$ cat src/rtl/pedo_scheduler_if.sv
// Bundle of request, register-file, evaluator and status signals for
// pedo_scheduler. The slave modport is the scheduler's view. The master
// modport is the view of the surrounding system: requesters, register file,
// evaluator and status consumer.
//
// Handshake rule for both request channels (smp_*, wt_*): the requester raises
// valid together with its data and holds both stable until a rising edge at
// which valid and ready are both high; that edge is the accept edge. Ready may
// drop at any time while valid is held, and the request simply waits.
interface pedo_scheduler_if #(
  parameter int CNT_W = 8
);
  // sample request
  logic             smp_valid;
  logic             smp_ready;
  logic [7:0]       smp_a;
  logic [7:0]       smp_b;
  // weight-update request
  logic             wt_valid;
  logic             wt_ready;
  logic             wt_dual;
  logic [2:0]       wt_addr1;
  logic [2:0]       wt_addr2;
  logic [7:0]       wt_data1;
  logic [7:0]       wt_data2;
  // step counter control
  logic             clr_steps;
  // weight register-file write port
  logic             rf_we;
  logic [2:0]       rf_addr;
  logic [7:0]       rf_data;
  // step evaluator
  logic             ex_start;
  logic [7:0]       ex_a;
  logic [7:0]       ex_b;
  logic             ex_step;
  // status
  logic [CNT_W-1:0] total_steps;
  logic             busy;
  logic [2:0]       dbg_state;

  modport slave (
    input  smp_valid, smp_a, smp_b,
    input  wt_valid, wt_dual, wt_addr1, wt_addr2, wt_data1, wt_data2,
    input  clr_steps, ex_step,
    output smp_ready, wt_ready,
    output rf_we, rf_addr, rf_data,
    output ex_start, ex_a, ex_b,
    output total_steps, busy, dbg_state
  );

  modport master (
    output smp_valid, smp_a, smp_b,
    output wt_valid, wt_dual, wt_addr1, wt_addr2, wt_data1, wt_data2,
    output clr_steps, ex_step,
    input  smp_ready, wt_ready,
    input  rf_we, rf_addr, rf_data,
    input  ex_start, ex_a, ex_b,
    input  total_steps, busy, dbg_state
  );
endinterface

$ cat src/rtl/pedo_scheduler.sv
// Pedometer scheduler. It arbitrates between weight-update requests and
// accelerometer sample requests.
//
// Weight updates write one or two address/data pairs into the weight register
// file, one pair per cycle. Addresses 6 and 7 do not exist, so the write strobe
// is suppressed in those cycles.
//
// A sample launches the step evaluator. The scheduler then waits EVAL_LAT
// cycles and adds the evaluator's decision to total_steps.
//
// Weight updates win when both request types arrive in the same cycle.
//
// Optional feature: define PEDO_STEP_SAT_EN to make total_steps saturate at
// its maximum value. Without it the counter wraps to zero.
//
// EVAL_LAT must lie in 1..15 because the wait counter is 4 bits wide.
module pedo_scheduler #(
  parameter int CNT_W    = 8,
  parameter int EVAL_LAT = 2
) (
  input  logic              clk,
  input  logic              reset,
  pedo_scheduler_if.slave   bus
);

  typedef enum logic [2:0] {
    IDLE  = 3'd0,
    WR1   = 3'd1,
    WR2   = 3'd2,
    START = 3'd3,
    WAIT  = 3'd4,
    ACC   = 3'd5
  } state_t;

  localparam logic [3:0] LAT_INIT = 4'(EVAL_LAT);

  state_t           state_q, state_d;
  logic [3:0]       cnt_q, cnt_d;
  logic [2:0]       addr1_q, addr1_d;
  logic [2:0]       addr2_q, addr2_d;
  logic [7:0]       data1_q, data1_d;
  logic [7:0]       data2_q, data2_d;
  logic             dual_q, dual_d;
  logic [7:0]       ex_a_q, ex_a_d;
  logic [7:0]       ex_b_q, ex_b_d;
  logic [CNT_W-1:0] total_q, total_d;

  logic             idle;
  logic             rf_we;
  logic [2:0]       rf_addr;
  logic [7:0]       rf_data;

  assign idle = (state_q == IDLE);

  // Next-state logic and request latching; a weight request pre-empts a sample
  always_comb begin
    state_d = state_q;
    cnt_d   = cnt_q;
    addr1_d = addr1_q;
    addr2_d = addr2_q;
    data1_d = data1_q;
    data2_d = data2_q;
    dual_d  = dual_q;
    ex_a_d  = ex_a_q;
    ex_b_d  = ex_b_q;
    case (state_q)
      IDLE: begin
        if (bus.wt_valid) begin
          addr1_d = bus.wt_addr1;
          addr2_d = bus.wt_addr2;
          data1_d = bus.wt_data1;
          data2_d = bus.wt_data2;
          dual_d  = bus.wt_dual;
          state_d = WR1;
        end else if (bus.smp_valid) begin
          ex_a_d  = bus.smp_a;
          ex_b_d  = bus.smp_b;
          state_d = START;
        end
      end
      WR1:   state_d = dual_q ? WR2 : IDLE;
      WR2:   state_d = IDLE;
      START: begin
        cnt_d   = LAT_INIT;
        state_d = WAIT;
      end
      WAIT: begin
        // WAIT lasts EVAL_LAT cycles. The <= also guards against a zero count.
        cnt_d = cnt_q - 4'd1;
        if (cnt_q <= 4'd1) begin
          state_d = ACC;
        end
      end
      ACC:     state_d = IDLE;
      default: state_d = IDLE;
    endcase
  end

  // Step accumulator: ex_step is only meaningful in ACC, and a clear overrides it
  always_comb begin
    total_d = total_q;
    if ((state_q == ACC) && bus.ex_step) begin
`ifdef PEDO_STEP_SAT_EN
      if (total_q != {CNT_W{1'b1}}) begin
        total_d = total_q + CNT_W'(1);
      end
`else
      total_d = total_q + CNT_W'(1);
`endif
    end
    if (bus.clr_steps) begin
      total_d = '0;
    end
  end

  // Register-file write port: drives only in WR1/WR2, and skips addresses 6 and 7
  always_comb begin
    rf_we   = 1'b0;
    rf_addr = 3'd0;
    rf_data = 8'd0;
    case (state_q)
      WR1: begin
        rf_we   = (addr1_q < 3'd6);
        rf_addr = addr1_q;
        rf_data = data1_q;
      end
      WR2: begin
        rf_we   = (addr2_q < 3'd6);
        rf_addr = addr2_q;
        rf_data = data2_q;
      end
      default: begin
        rf_we   = 1'b0;
        rf_addr = 3'd0;
        rf_data = 8'd0;
      end
    endcase
  end

  // State and datapath registers; reset aborts any in-flight write or evaluation
  always_ff @(posedge clk or negedge reset) begin
    if (!reset) begin
      state_q <= IDLE;
      cnt_q   <= 4'd0;
      addr1_q <= 3'd0;
      addr2_q <= 3'd0;
      data1_q <= 8'd0;
      data2_q <= 8'd0;
      dual_q  <= 1'b0;
      ex_a_q  <= 8'd0;
      ex_b_q  <= 8'd0;
      total_q <= '0;
    end else begin
      state_q <= state_d;
      cnt_q   <= cnt_d;
      addr1_q <= addr1_d;
      addr2_q <= addr2_d;
      data1_q <= data1_d;
      data2_q <= data2_d;
      dual_q  <= dual_d;
      ex_a_q  <= ex_a_d;
      ex_b_q  <= ex_b_d;
      total_q <= total_d;
    end
  end

  assign bus.wt_ready    = idle;
  assign bus.smp_ready   = idle & ~bus.wt_valid;
  assign bus.rf_we       = rf_we;
  assign bus.rf_addr     = rf_addr;
  assign bus.rf_data     = rf_data;
  assign bus.ex_start    = (state_q == START);
  assign bus.ex_a        = ex_a_q;
  assign bus.ex_b        = ex_b_q;
  assign bus.total_steps = total_q;
  assign bus.busy        = ~idle;
  assign bus.dbg_state   = state_q;

endmodule
$ cat src/flat_wrapper.sv
// flat-port wrapper written by rule: the top's interface ports become plain ports
module pedo_scheduler_flat 
#(
  parameter int CNT_W    = 8,
  parameter int EVAL_LAT = 2
)
  (clk, reset, bus_smp_valid, bus_smp_a, bus_smp_b, bus_wt_valid, bus_wt_dual, bus_wt_addr1, bus_wt_addr2, bus_wt_data1, bus_wt_data2, bus_clr_steps, bus_ex_step, bus_smp_ready, bus_wt_ready, bus_rf_we, bus_rf_addr, bus_rf_data, bus_ex_start, bus_ex_a, bus_ex_b, bus_total_steps, bus_busy, bus_dbg_state);
  pedo_scheduler_if #(.CNT_W(CNT_W)) bus_i ();
  input  logic clk;
  input  logic reset;
  input wire logic [$bits(bus_i.smp_valid)-1:0] bus_smp_valid;
  input wire logic [$bits(bus_i.smp_a)-1:0] bus_smp_a;
  input wire logic [$bits(bus_i.smp_b)-1:0] bus_smp_b;
  input wire logic [$bits(bus_i.wt_valid)-1:0] bus_wt_valid;
  input wire logic [$bits(bus_i.wt_dual)-1:0] bus_wt_dual;
  input wire logic [$bits(bus_i.wt_addr1)-1:0] bus_wt_addr1;
  input wire logic [$bits(bus_i.wt_addr2)-1:0] bus_wt_addr2;
  input wire logic [$bits(bus_i.wt_data1)-1:0] bus_wt_data1;
  input wire logic [$bits(bus_i.wt_data2)-1:0] bus_wt_data2;
  input wire logic [$bits(bus_i.clr_steps)-1:0] bus_clr_steps;
  input wire logic [$bits(bus_i.ex_step)-1:0] bus_ex_step;
  output wire logic [$bits(bus_i.smp_ready)-1:0] bus_smp_ready;
  output wire logic [$bits(bus_i.wt_ready)-1:0] bus_wt_ready;
  output wire logic [$bits(bus_i.rf_we)-1:0] bus_rf_we;
  output wire logic [$bits(bus_i.rf_addr)-1:0] bus_rf_addr;
  output wire logic [$bits(bus_i.rf_data)-1:0] bus_rf_data;
  output wire logic [$bits(bus_i.ex_start)-1:0] bus_ex_start;
  output wire logic [$bits(bus_i.ex_a)-1:0] bus_ex_a;
  output wire logic [$bits(bus_i.ex_b)-1:0] bus_ex_b;
  output wire logic [$bits(bus_i.total_steps)-1:0] bus_total_steps;
  output wire logic [$bits(bus_i.busy)-1:0] bus_busy;
  output wire logic [$bits(bus_i.dbg_state)-1:0] bus_dbg_state;
  assign bus_i.smp_valid = bus_smp_valid;
  assign bus_i.smp_a = bus_smp_a;
  assign bus_i.smp_b = bus_smp_b;
  assign bus_i.wt_valid = bus_wt_valid;
  assign bus_i.wt_dual = bus_wt_dual;
  assign bus_i.wt_addr1 = bus_wt_addr1;
  assign bus_i.wt_addr2 = bus_wt_addr2;
  assign bus_i.wt_data1 = bus_wt_data1;
  assign bus_i.wt_data2 = bus_wt_data2;
  assign bus_i.clr_steps = bus_clr_steps;
  assign bus_i.ex_step = bus_ex_step;
  assign bus_smp_ready = bus_i.smp_ready;
  assign bus_wt_ready = bus_i.wt_ready;
  assign bus_rf_we = bus_i.rf_we;
  assign bus_rf_addr = bus_i.rf_addr;
  assign bus_rf_data = bus_i.rf_data;
  assign bus_ex_start = bus_i.ex_start;
  assign bus_ex_a = bus_i.ex_a;
  assign bus_ex_b = bus_i.ex_b;
  assign bus_total_steps = bus_i.total_steps;
  assign bus_busy = bus_i.busy;
  assign bus_dbg_state = bus_i.dbg_state;
  pedo_scheduler #(.CNT_W(CNT_W), .EVAL_LAT(EVAL_LAT)) u_core (.clk(clk), .reset(reset), .bus(bus_i));
endmodule
$ cat config.mk
export PLATFORM = ihp-sg13g2
export DESIGN_NAME = pedo_scheduler_flat
export DESIGN_NICKNAME = d
export VERILOG_FILES = /design/src/rtl/pedo_scheduler_if.sv /design/src/rtl/pedo_scheduler.sv /design/src/flat_wrapper.sv
export SDC_FILE = /design/constraint.sdc
export NUM_CORES = 1
export LEC_CHECK = 0
export BUFFER_PORTS_ARGS = -buffer_cell sg13g2_buf_2
export CAP_MARGIN = 40
export CORE_ASPECT_RATIO = 1.75
export CORE_MARGIN = 17
export CORE_UTILIZATION = 40
export CTS_CLUSTER_SIZE = 5
export DETAILED_ROUTE_END_ITERATION = 8
export MAX_ROUTING_LAYER = Metal4
export PLACE_DENSITY = 0.7
export SYNTH_ARGS = -nofsm -noshare
export SYNTH_HDL_FRONTEND = slang
export SYNTH_SLANG_ARGS = --single-unit
export TNS_END_PERCENT = 10
$ cat constraint.sdc
create_clock -name clk -period 1.13 [get_ports clk]
set_input_delay 0.2825 -clock clk [delete_from_list [all_inputs] [get_ports clk]]
set_output_delay 0.2825 -clock clk [all_outputs]
set_load 0.02 [all_outputs]
$ cat ihp-sg13g2_excerpts/config.mk
# Excerpt of ihp-sg13g2/config.mk
# A value set with ?= is a default, which the design's own settings replace.
export DONT_USE_CELLS += \
sg13g2_lgcp_1 \
sg13g2_sighold \
sg13g2_slgcp_1 \
sg13g2_dfrbp_2
export CORE_MARGIN ?= 17.5
export PLACE_DENSITY ?= 0.65
export MIN_ROUTING_LAYER    ?= Metal2
export MAX_ROUTING_LAYER    ?= Metal5
$ cat ihp-sg13g2_excerpts/tech.lef
# Excerpt of ihp-sg13g2/lef/sg13g2_tech.lef
LAYER Metal2
  TYPE ROUTING ;
  DIRECTION VERTICAL ;
  PITCH 0.48 ;
  WIDTH 0.20 ;
END Metal2
LAYER Metal3
  TYPE ROUTING ;
  DIRECTION HORIZONTAL ;
  PITCH 0.42 ;
  WIDTH 0.20 ;
END Metal3
LAYER Metal4
  TYPE ROUTING ;
  DIRECTION VERTICAL ;
  PITCH 0.48 ;
  WIDTH 0.20 ;
END Metal4
LAYER Metal5
  TYPE ROUTING ;
  DIRECTION HORIZONTAL ;
  PITCH 0.42 ;
  WIDTH 0.20 ;
END Metal5
# Excerpt of ihp-sg13g2/lef/sg13g2_stdcell.lef
SITE CoreSite
  CLASS CORE ;
  SIZE 0.48 BY 3.78 ;
END CoreSite
$ cat ihp-sg13g2_excerpts/setRC.tcl
# Excerpt of ihp-sg13g2/setRC.tcl
# kohm/um and pF/um, for estimates until the routed wires are extracted.
set_layer_rc -layer Metal2 -resistance 2.53519E-03 -capacitance 1.69121E-04
set_layer_rc -layer Metal3 -resistance 1.54329E-03 -capacitance 1.82832E-04
set_layer_rc -layer Metal4 -resistance 6.31424E-04 -capacitance 1.66454E-04
set_layer_rc -layer Metal5 -resistance 6.84051E-04 -capacitance 8.57431E-05
set_wire_rc -signal -resistance 2.07259E-03 -capacitance 1.73072E-04
set_wire_rc -clock -resistance 2.48603E-03 -capacitance 1.44812E-04
$ cat ihp-sg13g2_excerpts/cells.lib
/* Parts of the Liberty data used for synthesis and timing (excerpt, values as in the source).
   Cells: for some kinds of gate, the type with the most total area after synthesis of run 1. It
   also covers part of the worst setup path after layout of run 1. Some of that path's arcs have
   their delay table, with only the index points near the path's slews and loads. Other cells,
   attributes and tables are omitted. */
/* ihp-sg13g2/lib/sg13g2_stdcell_typ_1p20V_25C.lib */
library (sg13g2_stdcell_typ_1p20V_25C) {
  delay_model : table_lookup;
  capacitive_load_unit (1,pf);
  leakage_power_unit : "1pW";
  time_unit : "1ns";
  voltage_unit : "1V";
  nom_temperature : 25;
  nom_voltage : 1.2;
  operating_conditions (sg13g2_stdcell_typ_1p20V_25C) {
    process : 1;
    temperature : 25;
    voltage : 1.2;
  }
  lu_table_template (TIMING_DELAY_7x7ds1) {
    variable_1 : input_net_transition;
    variable_2 : total_output_net_capacitance;
  }
  cell (sg13g2_a22oi_1) {
    area : 10.8486;
    cell_leakage_power : 138.865;
    pin (Y) {
      direction : "output";
      function : "!((A1*A2)+(B1*B2))";
    }
    pin (A1) {
      direction : "input";
      capacitance : 0.00310361;
    }
    pin (A2) {
      direction : "input";
      capacitance : 0.00309569;
    }
    pin (B1) {
      direction : "input";
      capacitance : 0.00303787;
    }
    pin (B2) {
      direction : "input";
      capacitance : 0.00301539;
    }
  }
  cell (sg13g2_buf_2) {
    area : 9.072;
    pin (X) {
      direction : "output";
      function : "A";
      timing () {
        related_pin : "A";
        timing_sense : positive_unate;
        timing_type : combinational;
        cell_fall (TIMING_DELAY_7x7ds1) {
          index_1 ("0.0186, 0.0966");
          index_2 ("0.001, 0.0468");
          values ( \
            "0.0610477, 0.122568", \
            "0.0973287, 0.160149" \
          );
        }
      }
    }
    pin (A) {
      direction : "input";
      capacitance : 0.00261926;
    }
  }
  cell (sg13g2_dfrbpq_1) {
    area : 48.9888;
    cell_leakage_power : 510.516;
    pin (Q) {
      direction : "output";
      function : "IQ";
    }
    pin (CLK) {
      direction : "input";
      capacitance : 0.00276968;
    }
    pin (D) {
      direction : "input";
      capacitance : 0.00141962;
    }
    pin (RESET_B) {
      direction : "input";
      capacitance : 0.00508666;
    }
    ff (IQ,IQN) {
      clear : "RESET_B'";
      clocked_on : "CLK";
      next_state : "D";
    }
  }
  cell (sg13g2_dfrbpq_2) {
    area : 50.8032;
    pin (Q) {
      direction : "output";
      function : "IQ";
      timing () {
        related_pin : "CLK";
        timing_sense : non_unate;
        timing_type : rising_edge;
        cell_fall (TIMING_DELAY_7x7ds1) {
          index_1 ("0.0186, 0.0966");
          index_2 ("0.001, 0.0468");
          values ( \
            "0.166796, 0.229169", \
            "0.204373, 0.266674" \
          );
        }
      }
    }
    pin (CLK) {
      direction : "input";
      capacitance : 0.00277906;
    }
    pin (D) {
      direction : "input";
      capacitance : 0.00142328;
    }
    pin (RESET_B) {
      direction : "input";
      capacitance : 0.00513072;
    }
    ff (IQ,IQN) {
      clear : "RESET_B'";
      clocked_on : "CLK";
      next_state : "D";
    }
  }
  cell (sg13g2_inv_1) {
    area : 5.4432;
    pin (Y) {
      direction : "output";
      function : "!(A)";
      timing () {
        related_pin : "A";
        timing_sense : negative_unate;
        timing_type : combinational;
        cell_fall (TIMING_DELAY_7x7ds1) {
          index_1 ("0.0186, 0.0966");
          index_2 ("0.001, 0.0234, 0.039");
          values ( \
            "0.0198838, 0.0721482, 0.106608", \
            "0.0396842, 0.11785, 0.155482" \
          );
        }
      }
    }
    pin (A) {
      direction : "input";
      capacitance : 0.00286745;
    }
  }
  cell (sg13g2_mux2_1) {
    area : 18.144;
    cell_leakage_power : 246.339;
    pin (X) {
      direction : "output";
      function : "(!S*A0)+(S*A1)";
    }
    pin (A0) {
      direction : "input";
      capacitance : 0.00278055;
    }
    pin (A1) {
      direction : "input";
      capacitance : 0.00288461;
    }
    pin (S) {
      direction : "input";
      capacitance : 0.00505031;
    }
  }
  cell (sg13g2_nor2_1) {
    area : 7.2576;
    cell_leakage_power : 82.9235;
    pin (Y) {
      direction : "output";
      function : "!(A+B)";
    }
    pin (A) {
      direction : "input";
      capacitance : 0.00304068;
    }
    pin (B) {
      direction : "input";
      capacitance : 0.00291906;
    }
  }
  cell (sg13g2_nor3_2) {
    area : 16.3296;
    pin (Y) {
      direction : "output";
      function : "!(A+B+C)";
      timing () {
        related_pin : "B";
        timing_sense : negative_unate;
        timing_type : combinational;
        cell_rise (TIMING_DELAY_7x7ds1) {
          index_1 ("0.0186, 0.0966, 0.174");
          index_2 ("0.001, 0.0468");
          values ( \
            "0.0646975, 0.269395", \
            "0.0892436, 0.298488", \
            "0.103805, 0.324675" \
          );
        }
      }
    }
    pin (A) {
      direction : "input";
      capacitance : 0.00575969;
    }
    pin (B) {
      direction : "input";
      capacitance : 0.0057518;
    }
    pin (C) {
      direction : "input";
      capacitance : 0.00557185;
    }
  }
  cell (sg13g2_xnor2_1) {
    area : 14.5152;
    cell_leakage_power : 194.767;
    pin (Y) {
      direction : "output";
      function : "!(A^B)";
    }
    pin (A) {
      direction : "input";
      capacitance : 0.00562179;
    }
    pin (B) {
      direction : "input";
      capacitance : 0.00508831;
    }
  }
}
# Yosys cells after proc, flatten, opt, wreduce, memory -nomap -nowiden
# Index checks and enable logic that the tools add are counted.
[op_classes]
addsub = 2
n_mul = 0
div_mod_pow = 0
n_lt_le_gt_ge = 3
n_eq_ne = 7
n_shift = 0
mux = 11
bitwise_logic = 3
n_reduce_logical = 7
[op_table]
columns = ["operator", "n"]
rows = [
  ["$mux W8", 2],
  ["$pmux W8 S2", 1],
  ["$pmux W3 S4", 1],
  ["$mux W3", 3],
  ["$add A8 B1 Y8 const B", 1],
  ["$pmux W4 S2", 1],
  ["$eq A3 B2 Y1 const B", 2],
  ["$eq A3 B3 Y1 const B", 2],
  ["$lt A3 B3 Y1 const B", 2],
  ["$pmux W3 S2", 1],
  ["$le A4 B1 Y1 const B", 1],
  ["$reduce_and A2 Y1", 2],
  ["$reduce_bool A2 Y1", 2],
  ["$sub A4 B1 Y4 const B", 1],
  ["$eq A3 B1 Y1 const B", 1],
  ["$logic_not A3 Y1", 1],
  ["$ne A3 B3 Y1 const B", 1],
  ["$reduce_and A3 Y1", 1],
  ["$mux W2", 1],
  ["$ne A2 B1 Y1 const B", 1],
  ["$not A1 Y1", 2],
  ["$pmux W1 S2", 1],
  ["$and A1 B1 Y1", 1],
  ["$logic_and A1 B1 Y1", 1],
]
[totals]
ff_bits = 54
latchBits = 0
ramBits = 0
rom_bits = 0
input_bits = 45
out_inout_bits = 43
word_cells = 43
mem_count = 0

# Longest topological paths before layout
# Gate-level depths: netlist of run 1.
[depth]
ltp_word = 4
mapped_depth = 5
mapped_depth_nobuf = 4

# Least setup slack after synthesis of run 1
# Ideal clock, no wire load.
[synth_timing]
path_kind = "register to output"
startpoint = "reg u_core.state_q[1], in the netlist u_core.bus.dbg_state[1]"
endpoint = "out bus_rf_we"
arrival_ps = 881
slack_ps = -34
stages_incl_launch_ff = 5
path_buffers = 1
path_cell_list = "dfrbpq_1 -> nor2b_1 -> buf_1 -> a22oi_1 -> nor2_1"
[synth_via]
elab_chain_cells = 2
word_cells_on_any_way = 3
cone_classes = "2 x eq/ne; 1 x mux"
[synth_rtl]
columns = ["item", "line", "rtl"]
rows = [
  ["start: declaration", "pedo_scheduler.sv:37", "state_t state_q, state_d;"],
  ["start signal: assignment", "pedo_scheduler.sv:154", "state_q <= state_d;"],
  ["$eq A3 B2 Y1 / $eq A3 B1 Y1 (equally long branches)", "pedo_scheduler.sv:121", "case (state_q)"],
  ["$pmux W1 S2 (*)", "pedo_scheduler.sv:121", ""],
  ["end: declaration", "flat_wrapper.sv:24", "output wire logic [$bits(bus_i.rf_we)-1:0] bus_rf_we;"],
]
# Every way passes the cells marked *; elsewhere a longest branch is shown, timed or not.

# Worst setup path in the final report of run 1
[layout_timing]
startpoint = "reg u_core.state_q[1], in the netlist u_core.bus.dbg_state[1]"
endpoint = "out bus_smp_ready"
[layout_via]
elab_chain_cells = 2
[layout_rtl]
columns = ["item", "line", "rtl"]
rows = [
  ["$logic_not A3 Y1", "pedo_scheduler.sv:53", "assign idle = (state_q == IDLE);"],
  ["$and A1 B1 Y1", "pedo_scheduler.sv:168", "assign bus.smp_ready = idle & ~bus.wt_valid;"],
  ["end: declaration", "flat_wrapper.sv:22", "output wire logic [$bits(bus_i.smp_ready)-1:0] bus_smp_ready;"],
]
# Every way passes these cells.

# Cells and area after synthesis of run 1, for the excerpt's cell types
[synth_cells_by_type]
columns = ["cell_type", "n", "area_um2"]
rows = [
  ["dfrbpq_1", 54, 2645.4],
  ["mux2_1", 39, 707.6],
  ["nor2_1", 23, 166.9],
  ["a22oi_1", 13, 141.0],
  ["xnor2_1", 5, 72.6],
  ["buf_2", 2, 18.1],
  ["inv_1", 3, 16.3],
  ["nor3_2", 1, 16.3],
  ["other types (20)", 56, 564.3],
  ["total", 196, 4348.6],
]

# Cell delays on the worst setup path of the routed design of run 1
# With extracted wires. A load is pins plus wire; the timer also models wire resistance, so a delay can differ from the table's value at that load.
[layout_path_start]
path_kind = "register to output"
launch_clock_arrival_ns = 0.2305
[layout_arcs]
columns = ["cell_type", "arc", "edges", "wire_delay_in_ns", "in_slew_ns", "load_cap_pF", "cell_delay_ns", "t_out_ns"]
rows = [
  ["dfrbpq_2", "CLK->Q", "rise->fall", 0.0000, 0.0468, 0.0216, 0.2082, 0.4387],
  ["buf_2", "A->X", "fall->fall", 0.0004, 0.0457, 0.0170, 0.0953, 0.5343],
  ["nor3_2", "B->Y", "fall->rise", 0.0001, 0.0385, 0.0079, 0.1021, 0.6366],
  ["buf_2", "A->X", "rise->rise", 0.0001, 0.0873, 0.0082, 0.1002, 0.7369],
  ["inv_1", "A->Y", "rise->fall", 0.0001, 0.0309, 0.0074, 0.0391, 0.7761],
  ["nor2_1", "B->Y", "fall->rise", 0.0000, 0.0303, 0.0044, 0.0594, 0.8356],
  ["buf_2", "A->X", "rise->rise", 0.0000, 0.0552, 0.0260, 0.1120, 0.9476],
]
[layout_capture]
arrival_ns = 0.9480
required_ns = 0.8475
slack_ns = -0.1005

==> impl_metrics.csv, run 1 <==
group,metric,value,unit
outcome,status,"complete, but fails checks",
outcome,violations,"setup timing",
worst_setup_path,worstSetupPathType,"reg2out",
global_routing,grt_max_degree,9,
worst_setup_path,max_stage_delay,0.21,ns
worst_setup_path,endpoint_kind,"primary output",
final_layout,final_common_cell,"buf_2",
worst_setup_path,worstPathRequired,0.85,ns
placed_design,pre_cts_ws,0.0364,ns
final_layout,n_antenna_cell,0,
sta,rsz0062_at_grt,"yes",
global_routing,grt.overflow.total,0,
logic_synthesis,yosysSeqAreaShare,0.608,
power,power_density,1230,nW/um^2
worst_setup_path,cp_max_fo,4,
worst_setup_path,crit_slowest_cell,"dfrbpq_2",
sta,finalHoldViolCount,0,
worst_setup_path,crit_top_cell,"buf_2",
detailed_routing,firstDrtPassIters,4,
final_layout,final_util,0.543,
global_routing,antenna_found_initial,0,
floorplanning,core.rowCount,35,
sta,relSlewSlack,0.915,
logic_synthesis,ys_ff_latch,54,
worst_setup_path,r2r-start,"u_core.bus.dbg_state[1]",
global_routing,grt_first_pass_wirelength,12.7,mm
placed_design,gp_congestion,0.673,
floorplanning,die-width,113,um
logic_synthesis,synth_nets,241,
detailed_routing,drt_iter0_drc,50,
logic_synthesis,yosysUniqueCellTypes,28,
clock_tree,clock_sinks,54,
detailed_routing,wl_per_cell,25.9,um
floorplanning,dieHeight,172,um
final_layout,n_fill_cell,556,
logic_synthesis,synth_area,4350,sq um
logic_synthesis,avgSynthCellArea,22.2,sq um
sta,fin_skew,0.00699,ns
sta,finalMaxSlewViolations,0,
worst_setup_path,critPathTopFamily,"buffers and inverters",
worst_hold_path,hold_end,"u_core.bus.total_steps[3]",
placed_design,dp.cells,304,
placed_design,dp_hpwl,6.61,mm
sta,max_freq,813,MHz
logic_synthesis,syn_inst,196,
worst_setup_path,start_kind,"flop",
logic_synthesis,ys_warn_count,1,
clock_tree,ctsHoldBuffers,0,
detailed_routing,vias_per_cell,5.73,
worst_hold_path,hold_class,"in2reg",
sta,min_period,1.23,ns
sta,drv_fanout,0,
worst_hold_path,hold_depth,2,
floorplanning,coreArea,10400,sq um
final_layout,final_cell_mix,"92 x buf_2, 51 x dfrbpq_1, 39 x mux2_1, 21 x nor2_1, 17 x buf_1",
worst_setup_path,crit_arrival,0.95,ns
worst_setup_path,rr_worst_depth,6,
worst_hold_path,hold_path.startpoint,"bus_clr_steps",
floorplanning,ios,88,
power,leakagePower,337,nW
final_layout,area_growth,29.2,%
worst_setup_path,path_cells,"buf_2 -> nor3_2 -> buf_2 -> inv_1 -> nor2_1 -> buf_2",
detailed_routing,antenna_left,0,
clock_tree,path_clk_slew,0.05,ns
worst_setup_path,rr_endpoint,"u_core.bus.ex_b[7]",
floorplanning,die_area,19400,sq um
sta,fin_setup_tns,-1.26,ns
floorplanning,nWellTaps,0,
final_layout,layout.area.seq,2650,sq um
clock_tree,cts_buffers,9,
detailed_routing,detail_route.wirelength,8.30,mm
worst_setup_path,crit_buf_inv,4,
sta,worstMarginPinSlew,0.214,ns
detailed_routing,dr_total_vias,1832,
flow_run,maxCapViolations,0,
final_layout,fin_cells,320,
global_routing,track_usage,0.0842,
sta,worst_slack,-0.100,ns
clock_tree,clkLatencyLatePin,0.24,ns
final_layout,nNetsFinal,365,
final_layout,multiInputGateArea,1600,sq um
placed_design,place.port_buffers,87,
power,peakVddDrop,7630,uV
global_routing,grt_pass1_vias,1905,
clock_tree,root_buffer,"buf_4",
sta,setup_viol_count_final,16,
final_layout,drive_gt1_frac,0.394,
sta,period_share,1.09,
detailed_routing,drc_errors,0,
worst_setup_path,r2r_slack,0.06,ns
clock_tree,htree_levels,3,
floorplanning,initial_utilization,0.420,
clock_tree,ctsLongestPathBuffers,2,
clock_tree,cts_tree,"built",
[cell type report]
class                           instances  share of cell area
Timing Repair Buffer                  122               0.215
Clock inverter                          2             0.00194
Inverter                                3             0.00291
Clock buffer                            9              0.0232
Multi-Input combinational cell        130               0.285
Sequential cell                        54               0.472
[registers in the layout, indices dropped and copies added (netlist names)]
name,count
u_core.dual_q,1
u_core.data1_q,8
u_core.addr2_q,3
u_core.bus.dbg_state,3
u_core.data2_q,8
u_core.cnt_q,4
u_core.bus.ex_a,8
u_core.addr1_q,3
u_core.bus.total_steps,8
u_core.bus.ex_b,8
[layer usage]
layer,track usage,up-vias,wire [um]
Metal2,0.153,823,4390
Metal3,0.0957,28,3750
Metal4,0,0,155
Metal5,-,-,0
Metal1,-,981,-
[per-stage QoR]
| step | power, mW | cell area, sq um | hold slack [ns] |
|---|---|---|---|
| 4_1_cts | 6.87 | 5550 | 0.212 |
| 3_3_place_gp | 6.05 | 5300 | 0.292 |
| 6_report | 6.92 | 5620 | 0.227 |
| 2_1_floorplan | 5.25 | 4350 | 0.277 |
| 5_1_grt | 7.27 | 5620 | 0.201 |
| 3_5_place_dp | 6.07 | 5300 | 0.291 |
[synthesized netlist by cell type, drive strengths merged]
library cell / n / share of area
nand3: 3 / 0.0063
mux2: 39 / 0.16
inv: 3 / 0.0038
nand2b: 4 / 0.0096
nor2b: 5 / 0.010
nor4: 6 / 0.015
xnor2: 5 / 0.017
or3: 1 / 0.0029
nand2: 9 / 0.016
nor2: 23 / 0.038
a21oi: 3 / 0.0063
nor3: 5 / 0.012
a22oi: 13 / 0.032
or2: 2 / 0.0042
xor2: 2 / 0.0067
o21ai: 4 / 0.0083
buf: 9 / 0.025
and2: 2 / 0.0042
dfrbpq: 54 / 0.61
nand4: 2 / 0.0050
nand3b: 1 / 0.0029
or4: 1 / 0.0033
[cells by family (layout without fill, tap and decap cells)]
group | after synthesis | in the layout | share of synthesized area
compound gates | 20 | 20 | 0.0470
simple gates | 64 | 64 | 0.130
buf+inv | 12 | 136 | 0.0284
xor+xnor | 7 | 7 | 0.0234
mux | 39 | 39 | 0.163
flops | 54 | 54 | 0.608
[worst reg2reg max path, stage delays in order (launching register included)]
cell and delay [ns]:
dfrbpq_2 0.21, buf_2 0.10, nor3_2 0.10, buf_1 0.11
nand3b_1 0.15, buf_4 0.15, mux2_1 0.14
[worst max path at each step]
stage / startpoint / end / cells past startpoint
after floorplan: u_core.bus.dbg_state[1] / bus_rf_addr[0] / 4
after global routing: u_core.bus.dbg_state[0] / bus_rf_data[6] / 5
after global placement: u_core.bus.dbg_state[0] / bus_rf_addr[0] / 5
final: u_core.bus.dbg_state[1] / bus_smp_ready / 6
after CTS: u_core.bus.dbg_state[1] / bus_smp_ready / 6
after detailed placement: u_core.bus.dbg_state[0] / bus_rf_data[5] / 5
[power breakdown]
group / switching, mW / internal, mW / total (mW)
clock network: 0.381 / 0.299 / 0.680
registers: 0.277 / 3.63 / 3.91
logic: 1.08 / 1.25 / 2.33
total: 1.74 / 5.18 / 6.92
[timing repair]
action	in CTS	in global routing
setup endpoints to repair	16	48
pin swaps	1	2
gates resized for setup	17	9
setup buffers	4	1
hold endpoints to repair	0	0
No activity file was read; power rests on OpenSTA's default activity.
==> run 2: changes to the inputs <==
- CORE_ASPECT_RATIO: 1.75 -> not set
==> run 2 against run 1 <==
Against the previous run:
- the run still ends with setup timing unresolved
- power is 0.12% lower
- final area decreased by 1.2%
- sequential power barely moved
- clock skew barely moved
- critical path depth decreased by 1
- maximum frequency down 1.9%
- largest cell class unchanged
- largest power group unchanged
==> impl_metrics.csv, run 2 (same netlist as run 1, synthesis figures left out) <==
group,metric,value,unit
outcome,status,"complete, but fails checks",
outcome,violations,"setup timing",
final_layout,final_common_cell,"buf_2",
final_layout,area_growth,27.7,%
clock_tree,root_buffer,"buf_4",
power,peakVddDrop,7460,uV
worst_setup_path,crit_arrival,0.97,ns
worst_setup_path,worstSetupPathType,"reg2out",
global_routing,grt_use_metal4,0,
sta,max_freq,797,MHz
detailed_routing,drt_iter0_drc,97,
clock_tree,clock_sinks,54,
sta,drv_fanout,0,
final_layout,drive_gt1_frac,0.391,
global_routing,grt.overflow.total,0,
worst_setup_path,start_kind,"flop",
worst_setup_path,rr_worst_depth,6,
clock_tree,ctsLongestPathBuffers,2,
sta,rsz0062_at_grt,"yes",
sta,setup_viol_count_final,26,
sta,finalHoldViolCount,0,
final_layout,n_fill_cell,592,
worst_setup_path,crit_end,"bus_rf_addr[2]",
final_layout,n_antenna_cell,0,
worst_setup_path,endpoint_kind,"primary output",
clock_tree,htree_levels,3,
global_routing,use_metal2,0.156,
power,total_power,6.91,mW
detailed_routing,firstDrtPassIters,4,
sta,fin_skew,0.00649,ns
sta,fin_setup_tns,-1.58,ns
sta,worstMarginPinSlew,0.238,ns
floorplanning,die_area,19100,sq um
detailed_routing,vias_per_cell,5.70,
floorplanning,dieHeight,138,um
floorplanning,coreArea,10600,sq um
placed_design,place.port_buffers,87,
sta,period_share,1.11,
clock_tree,cts_buffers,9,
power,leakagePower,349,nW
detailed_routing,detail_route.wirelength,8.52,mm
sta,min_period,1.25,ns
worst_setup_path,worstPathRequired,0.85,ns
sta,worst_slack,-0.125,ns
worst_setup_path,r2r_slack,-0.03,ns
floorplanning,core.rowCount,27,
floorplanning,nWellTaps,0,
clock_tree,ctsHoldBuffers,0,
final_layout,multiInputGateArea,1590,sq um
worst_setup_path,cp_max_fo,4,
floorplanning,ios,88,
final_layout,nNetsFinal,362,
global_routing,track_usage,0.0865,
global_routing,grt_busiest_layer,"Metal2",
flow_run,maxCapViolations,0,
global_routing,antenna_found_initial,0,
floorplanning,die-width,138,um
detailed_routing,dr_total_vias,1808,
worst_setup_path,cp-startpoint,"u_core.bus.dbg_state[1]",
floorplanning,initial_utilization,0.411,
clock_tree,clkLatencyLatePin,0.23,ns
global_routing,grt_pass1_vias,1966,
placed_design,gp_congestion,0.656,
final_layout,layout.area.seq,2650,sq um
worst_setup_path,r2r-start,"u_core.bus.dbg_state[0]",
global_routing,grt_first_pass_wirelength,13.2,mm
detailed_routing,antenna_left,0,
worst_hold_path,hold_class,"in2reg",
sta,finalMaxSlewViolations,0,
detailed_routing,wl_per_cell,26.9,um
placed_design,dp_hpwl,6.81,mm
final_layout,final_cell_mix,"97 x buf_2, 51 x dfrbpq_1, 39 x mux2_1, 22 x nor2_1, 14 x buf_1",
clock_tree,path_clk_slew,0.05,ns
clock_tree,cts_tree,"built",
worst_setup_path,rr_endpoint,"u_core.bus.ex_b[1]",
power,power_density,1240,nW/um^2
global_routing,grtUsagemetal3,0.0995,
global_routing,grt_max_degree,9,
sta,relSlewSlack,0.905,
detailed_routing,drc_errors,0,
-- run 2: changes by cell type in the layout (fill, tap and decap cells not counted) --
| cell | previous run | this run |
|---|---|---|
| nor2b_2 | 3 | 2 |
| buf_2 | 92 | 97 |
| nor2_1 | 21 | 22 |
| buf_4 | 15 | 11 |
| nor2_2 | 2 | 1 |
| nor2b_1 | 2 | 3 |
| buf_8 | 7 | 6 |
| buf_1 | 17 | 14 |
-- run 2: worst min-delay path by stage --
| stage | slack, ns | cells past startpoint | startpoint | end |
|---|---|---|---|---|
| 5_1_grt | 0.20 | 2 | bus_wt_data1[4] | u_core.data1_q[4] |
| 6_report | 0.23 | 2 | bus_clr_steps | u_core.bus.total_steps[3] |
| 3_3_place_gp | 0.29 | 2 | u_core.dual_q | u_core.bus.dbg_state[1] |
| 2_1_floorplan | 0.28 | 2 | u_core.dual_q | u_core.bus.dbg_state[1] |
| 4_1_cts | 0.22 | 2 | bus_smp_a[5] | u_core.bus.ex_a[5] |
| 3_5_place_dp | 0.30 | 2 | u_core.dual_q | u_core.bus.dbg_state[1] |
-- run 2: stage by stage --
step	util	hold WS [ns]	instances	setup WS, ns	cell area, sq um
floorplan	-	0.277	196	-0.0317	4350
global placement	0.499	0.289	300	-0.0181	5280
detailed placement	0.499	0.301	300	-0.0356	5280
CTS	0.524	0.225	316	-0.137	5540
global route	0.525	0.203	317	-0.222	5550
finish	0.525	0.234	317	-0.125	5550
-- run 2: repair_timing --
action	CTS	global route
gates cloned	0	0
gates resized for setup	18	3
pin swaps	8	3
endpoints found under the setup margin	28	33
setup buffers	5	1
-- run 2: power breakdown --
group	internal [mW]	switching (mW)	total (mW)
Sequential	3.63	0.300	3.93
Clock	0.299	0.395	0.695
Combinational	1.21	1.08	2.29
-- run 2: worst max-delay path, cell delays in order (launching register included) --
cell and delay, ns:
dfrbpq_2 0.22, nor2b_2 0.16, buf_2 0.12, a22oi_1 0.07, nor2_1 0.06, buf_2 0.11
-- run 2: per-layer routing --
layer	up-vias	routed length, um
Metal5	-	0
Metal1	978	-
Metal4	0	117
Metal3	20	3960
Metal2	810	4440
-- run 2: area by class of cell --
cell class | instances | share of cell area
clock buffers | 9 | 0.0235
clock inverters | 2 | 0.00196
inverters | 3 | 0.00294
multi-input cells | 130 | 0.287
flip-flops and latches | 54 | 0.477
repair buffers | 119 | 0.207
==> run 3: changes to the inputs <==
- ABC_AREA: not set -> 1
- SLEW_MARGIN: not set -> 10
==> run 3 against run 2 <==
Against the previous run:
- the flow still finishes with violations (setup timing)
- non-clock buffer count increased by 7
- wire length down 0.15%
- critical path depth is 2 higher
- clock power is 9.2% higher
- register-to-register slack got worse by 0.04 ns
- combinational power is 3% higher
- final cell count is 12% higher
- die area down 1.2%
- first-iteration DRC count down 43%
- critical endpoint is now bus_rf_addr[1]
- highest routed layer unchanged
==> impl_metrics.csv, run 3 <==
group,metric,value,unit
worst_setup_path,crit_end,"bus_rf_addr[1]",
sta,finalHoldViolCount,0,
global_routing,track_usage,0.0876,
logic_synthesis,yosys-top-cells-count,"54 x dfrbpq_1, 26 x nand2_1, 25 x inv_1",
clock_tree,cts_tree,"built",
logic_synthesis,synth_area,4280,sq um
worst_setup_path,path_cells,"inv_4 -> nand2_2 -> nor2_2 -> inv_2 -> buf_8 -> o21ai_1 -> buf_2",
detailed_routing,drt_iter0_drc,55,
placed_design,gp_congestion,0.652,
sta,period_share,1.12,
flow_run,maxCapViolations,0,
final_layout,area_growth,31.0,%
worst_setup_path,crit_buf_inv,4,
detailed_routing,drc_errors,0,
worst_hold_path,hold_path.startpoint,"bus_wt_data1[0]",
sta,rsz0062_at_grt,"yes",
floorplanning,nWellTaps,0,
outcome,status,"complete, but fails checks",
clock_tree,clock_sinks,54,
worst_setup_path,crit_slowest_cell,"dfrbpq_2",
sta,fin_setup_tns,-1.45,ns
sta,fin_skew,0.00376,ns
logic_synthesis,avgSynthCellArea,19.4,sq um
worst_setup_path,critPathTopFamily,"buffers and inverters",
sta,worstMarginPinSlew,0.211,ns
worst_hold_path,hold_class,"in2reg",
worst_setup_path,worstPathRequired,0.85,ns
final_layout,final_cell_mix,"92 x buf_2, 52 x dfrbpq_1, 28 x buf_1, 25 x inv_1",
placed_design,dp_hpwl,6.76,mm
worst_setup_path,r2r-start,"u_core.bus.dbg_state[1]",
sta,min_period,1.27,ns
sta,finalMaxSlewViolations,0,
logic_synthesis,synth_top_area_frac,0.618,
global_routing,grt_first_pass_wirelength,13.4,mm
logic_synthesis,yosysSeqAreaShare,0.618,
global_routing,grt.overflow.total,0,
floorplanning,ios,88,
final_layout,final_common_cell,"buf_2",
power,peakVddDrop,13200,uV
floorplanning,coreArea,10100,sq um
outcome,violations,"setup timing",
power,leakagePower,315,nW
logic_synthesis,syn_inst,221,
sta,worst_slack,-0.137,ns
final_layout,drive_gt1_frac,0.382,
final_layout,n_antenna_cell,0,
logic_synthesis,yosysTopAreaCell,"dfrbpq_1",
floorplanning,initial_utilization,0.424,
floorplanning,die_area,18900,sq um
floorplanning,dieHeight,137,um
clock_tree,cts_buffers,9,
logic_synthesis,ys_warn_count,1,
power,power_density,1250,nW/um^2
worst_setup_path,crit_arrival,0.98,ns
detailed_routing,wl_per_cell,23.9,um
worst_setup_path,worstSetupPathType,"reg2out",
detailed_routing,firstDrtPassIters,4,
floorplanning,core.rowCount,26,
clock_tree,clkLatencyLatePin,0.23,ns
worst_setup_path,cp_max_fo,5,
worst_setup_path,start_kind,"flop",
worst_setup_path,r2r_slack,-0.07,ns
logic_synthesis,yosysMostFrequentCell,"dfrbpq_1",
clock_tree,root_buffer,"buf_4",
sta,drv_fanout,0,
worst_setup_path,max_stage_delay,0.20,ns
logic_synthesis,synthTopCellsByArea,"dfrbpq_1 62%, mux2_1 9.3%, nand2_1 4.4%, o21ai_1 4.0%, nor2_1 3.6%",
global_routing,grt_pass1_vias,2059,
sta,max_freq,789,MHz
worst_hold_path,hold_depth,3,
global_routing,grt_max_degree,9,
detailed_routing,dr_total_vias,1825,
logic_synthesis,synth_nets,266,
worst_setup_path,endpoint_kind,"primary output",
worst_setup_path,cp-startpoint,"u_core.bus.dbg_state[1]",
placed_design,dp.cells,328,
logic_synthesis,yosysUniqueCellTypes,21,
detailed_routing,detail_route.wirelength,8.51,mm
placed_design,place.port_buffers,87,
clock_tree,htree_levels,3,
sta,setup_viol_count_final,15,
detailed_routing,vias_per_cell,5.13,
clock_tree,path_clk_slew,0.05,ns
logic_synthesis,ys_ff_latch,54,
logic_synthesis,synth-main-ff-cell,"dfrbpq_1",
clock_tree,ctsLongestPathBuffers,2,
worst_setup_path,rr_endpoint,"u_core.bus.dbg_state[1]",
clock_tree,ctsHoldBuffers,0,
global_routing,antenna_found_initial,0,
worst_setup_path,rr_worst_depth,14,
floorplanning,die-width,137,um
final_layout,fin_cells,356,
final_layout,nNetsFinal,396,
detailed_routing,antenna_left,0,
sta,relSlewSlack,0.916,
worst_setup_path,cp.depth,7,
run 3: routing by layer:
| layer | vias up | part of all wire | global-route usage | routed length [um] |
|---|---|---|---|---|
| Metal1 | 1025 | - | - | - |
| Metal4 | 0 | 0.015 | 0 | 131 |
| Metal3 | 12 | 0.42 | 0.0944 | 3610 |
| Metal2 | 788 | 0.56 | 0.166 | 4770 |
| Metal5 | - | 0 | - | 0 |
run 3: stage by stage:
step                 util  cell area, sq um  setup slack (ns)  hold slack (ns)  total power, mW
floorplan               -              4280           0.00928            0.271             5.36
global placement    0.521              5260            0.0650            0.286             6.07
detailed placement  0.521              5260           0.00823            0.287             6.10
CTS                 0.552              5570            -0.130            0.212             7.00
global route        0.555              5600            -0.205            0.203             7.38
finish              0.555              5600            -0.137            0.222             6.99
run 3: kinds of logic (layout without fill, tap and decap cells):
| kind of cell | count (synthesis) | count (layout) | synth area share |
|---|---|---|---|
| buf+inv | 34 | 169 | 0.0547 |
| compound gates | 31 | 31 | 0.0657 |
| mux | 28 | 28 | 0.121 |
| flops | 54 | 54 | 0.618 |
| simple gates | 74 | 74 | 0.140 |
run 3: layout make-up:
| type | count | area [sq um] |
|---|---|---|
| multi-input cells | 133 | 1420 |
| inverters | 27 | 165 |
| flip-flops and latches | 54 | 2650 |
| clock buffers | 14 | 167 |
| clock inverters | 2 | 10.9 |
| fillers | 565 | 4490 |
| repair buffers | 126 | 1190 |
run 3: worst min path at each step:
stage	endpoint	slack, ns
after floorplan	u_core.data1_q[0]	0.27
after detailed placement	u_core.data1_q[1]	0.29
after CTS	u_core.data1_q[0]	0.21
final	u_core.data1_q[0]	0.22
after global routing	u_core.bus.total_steps[5]	0.20
after global placement	u_core.data1_q[4]	0.29
run 3: power by group:
| group | switching (mW) | internal [mW] |
|---|---|---|
| clock | 0.410 | 0.349 |
| sequential | 0.238 | 3.63 |
| combinational | 1.22 | 1.14 |
run 3: worst register-to-register path, delay by kind of cell, from the launching register on:
kind	cells	stage delay, ns
flops	1	0.20
simple gates	3	0.18
buf+inv	10	0.63
compound gates	1	0.06
run 3: repair_timing:
action,CTS,global route
setup endpoints to repair,15,52
setup buffers,13,1
pin swaps,5,5
gates resized for setup,9,10
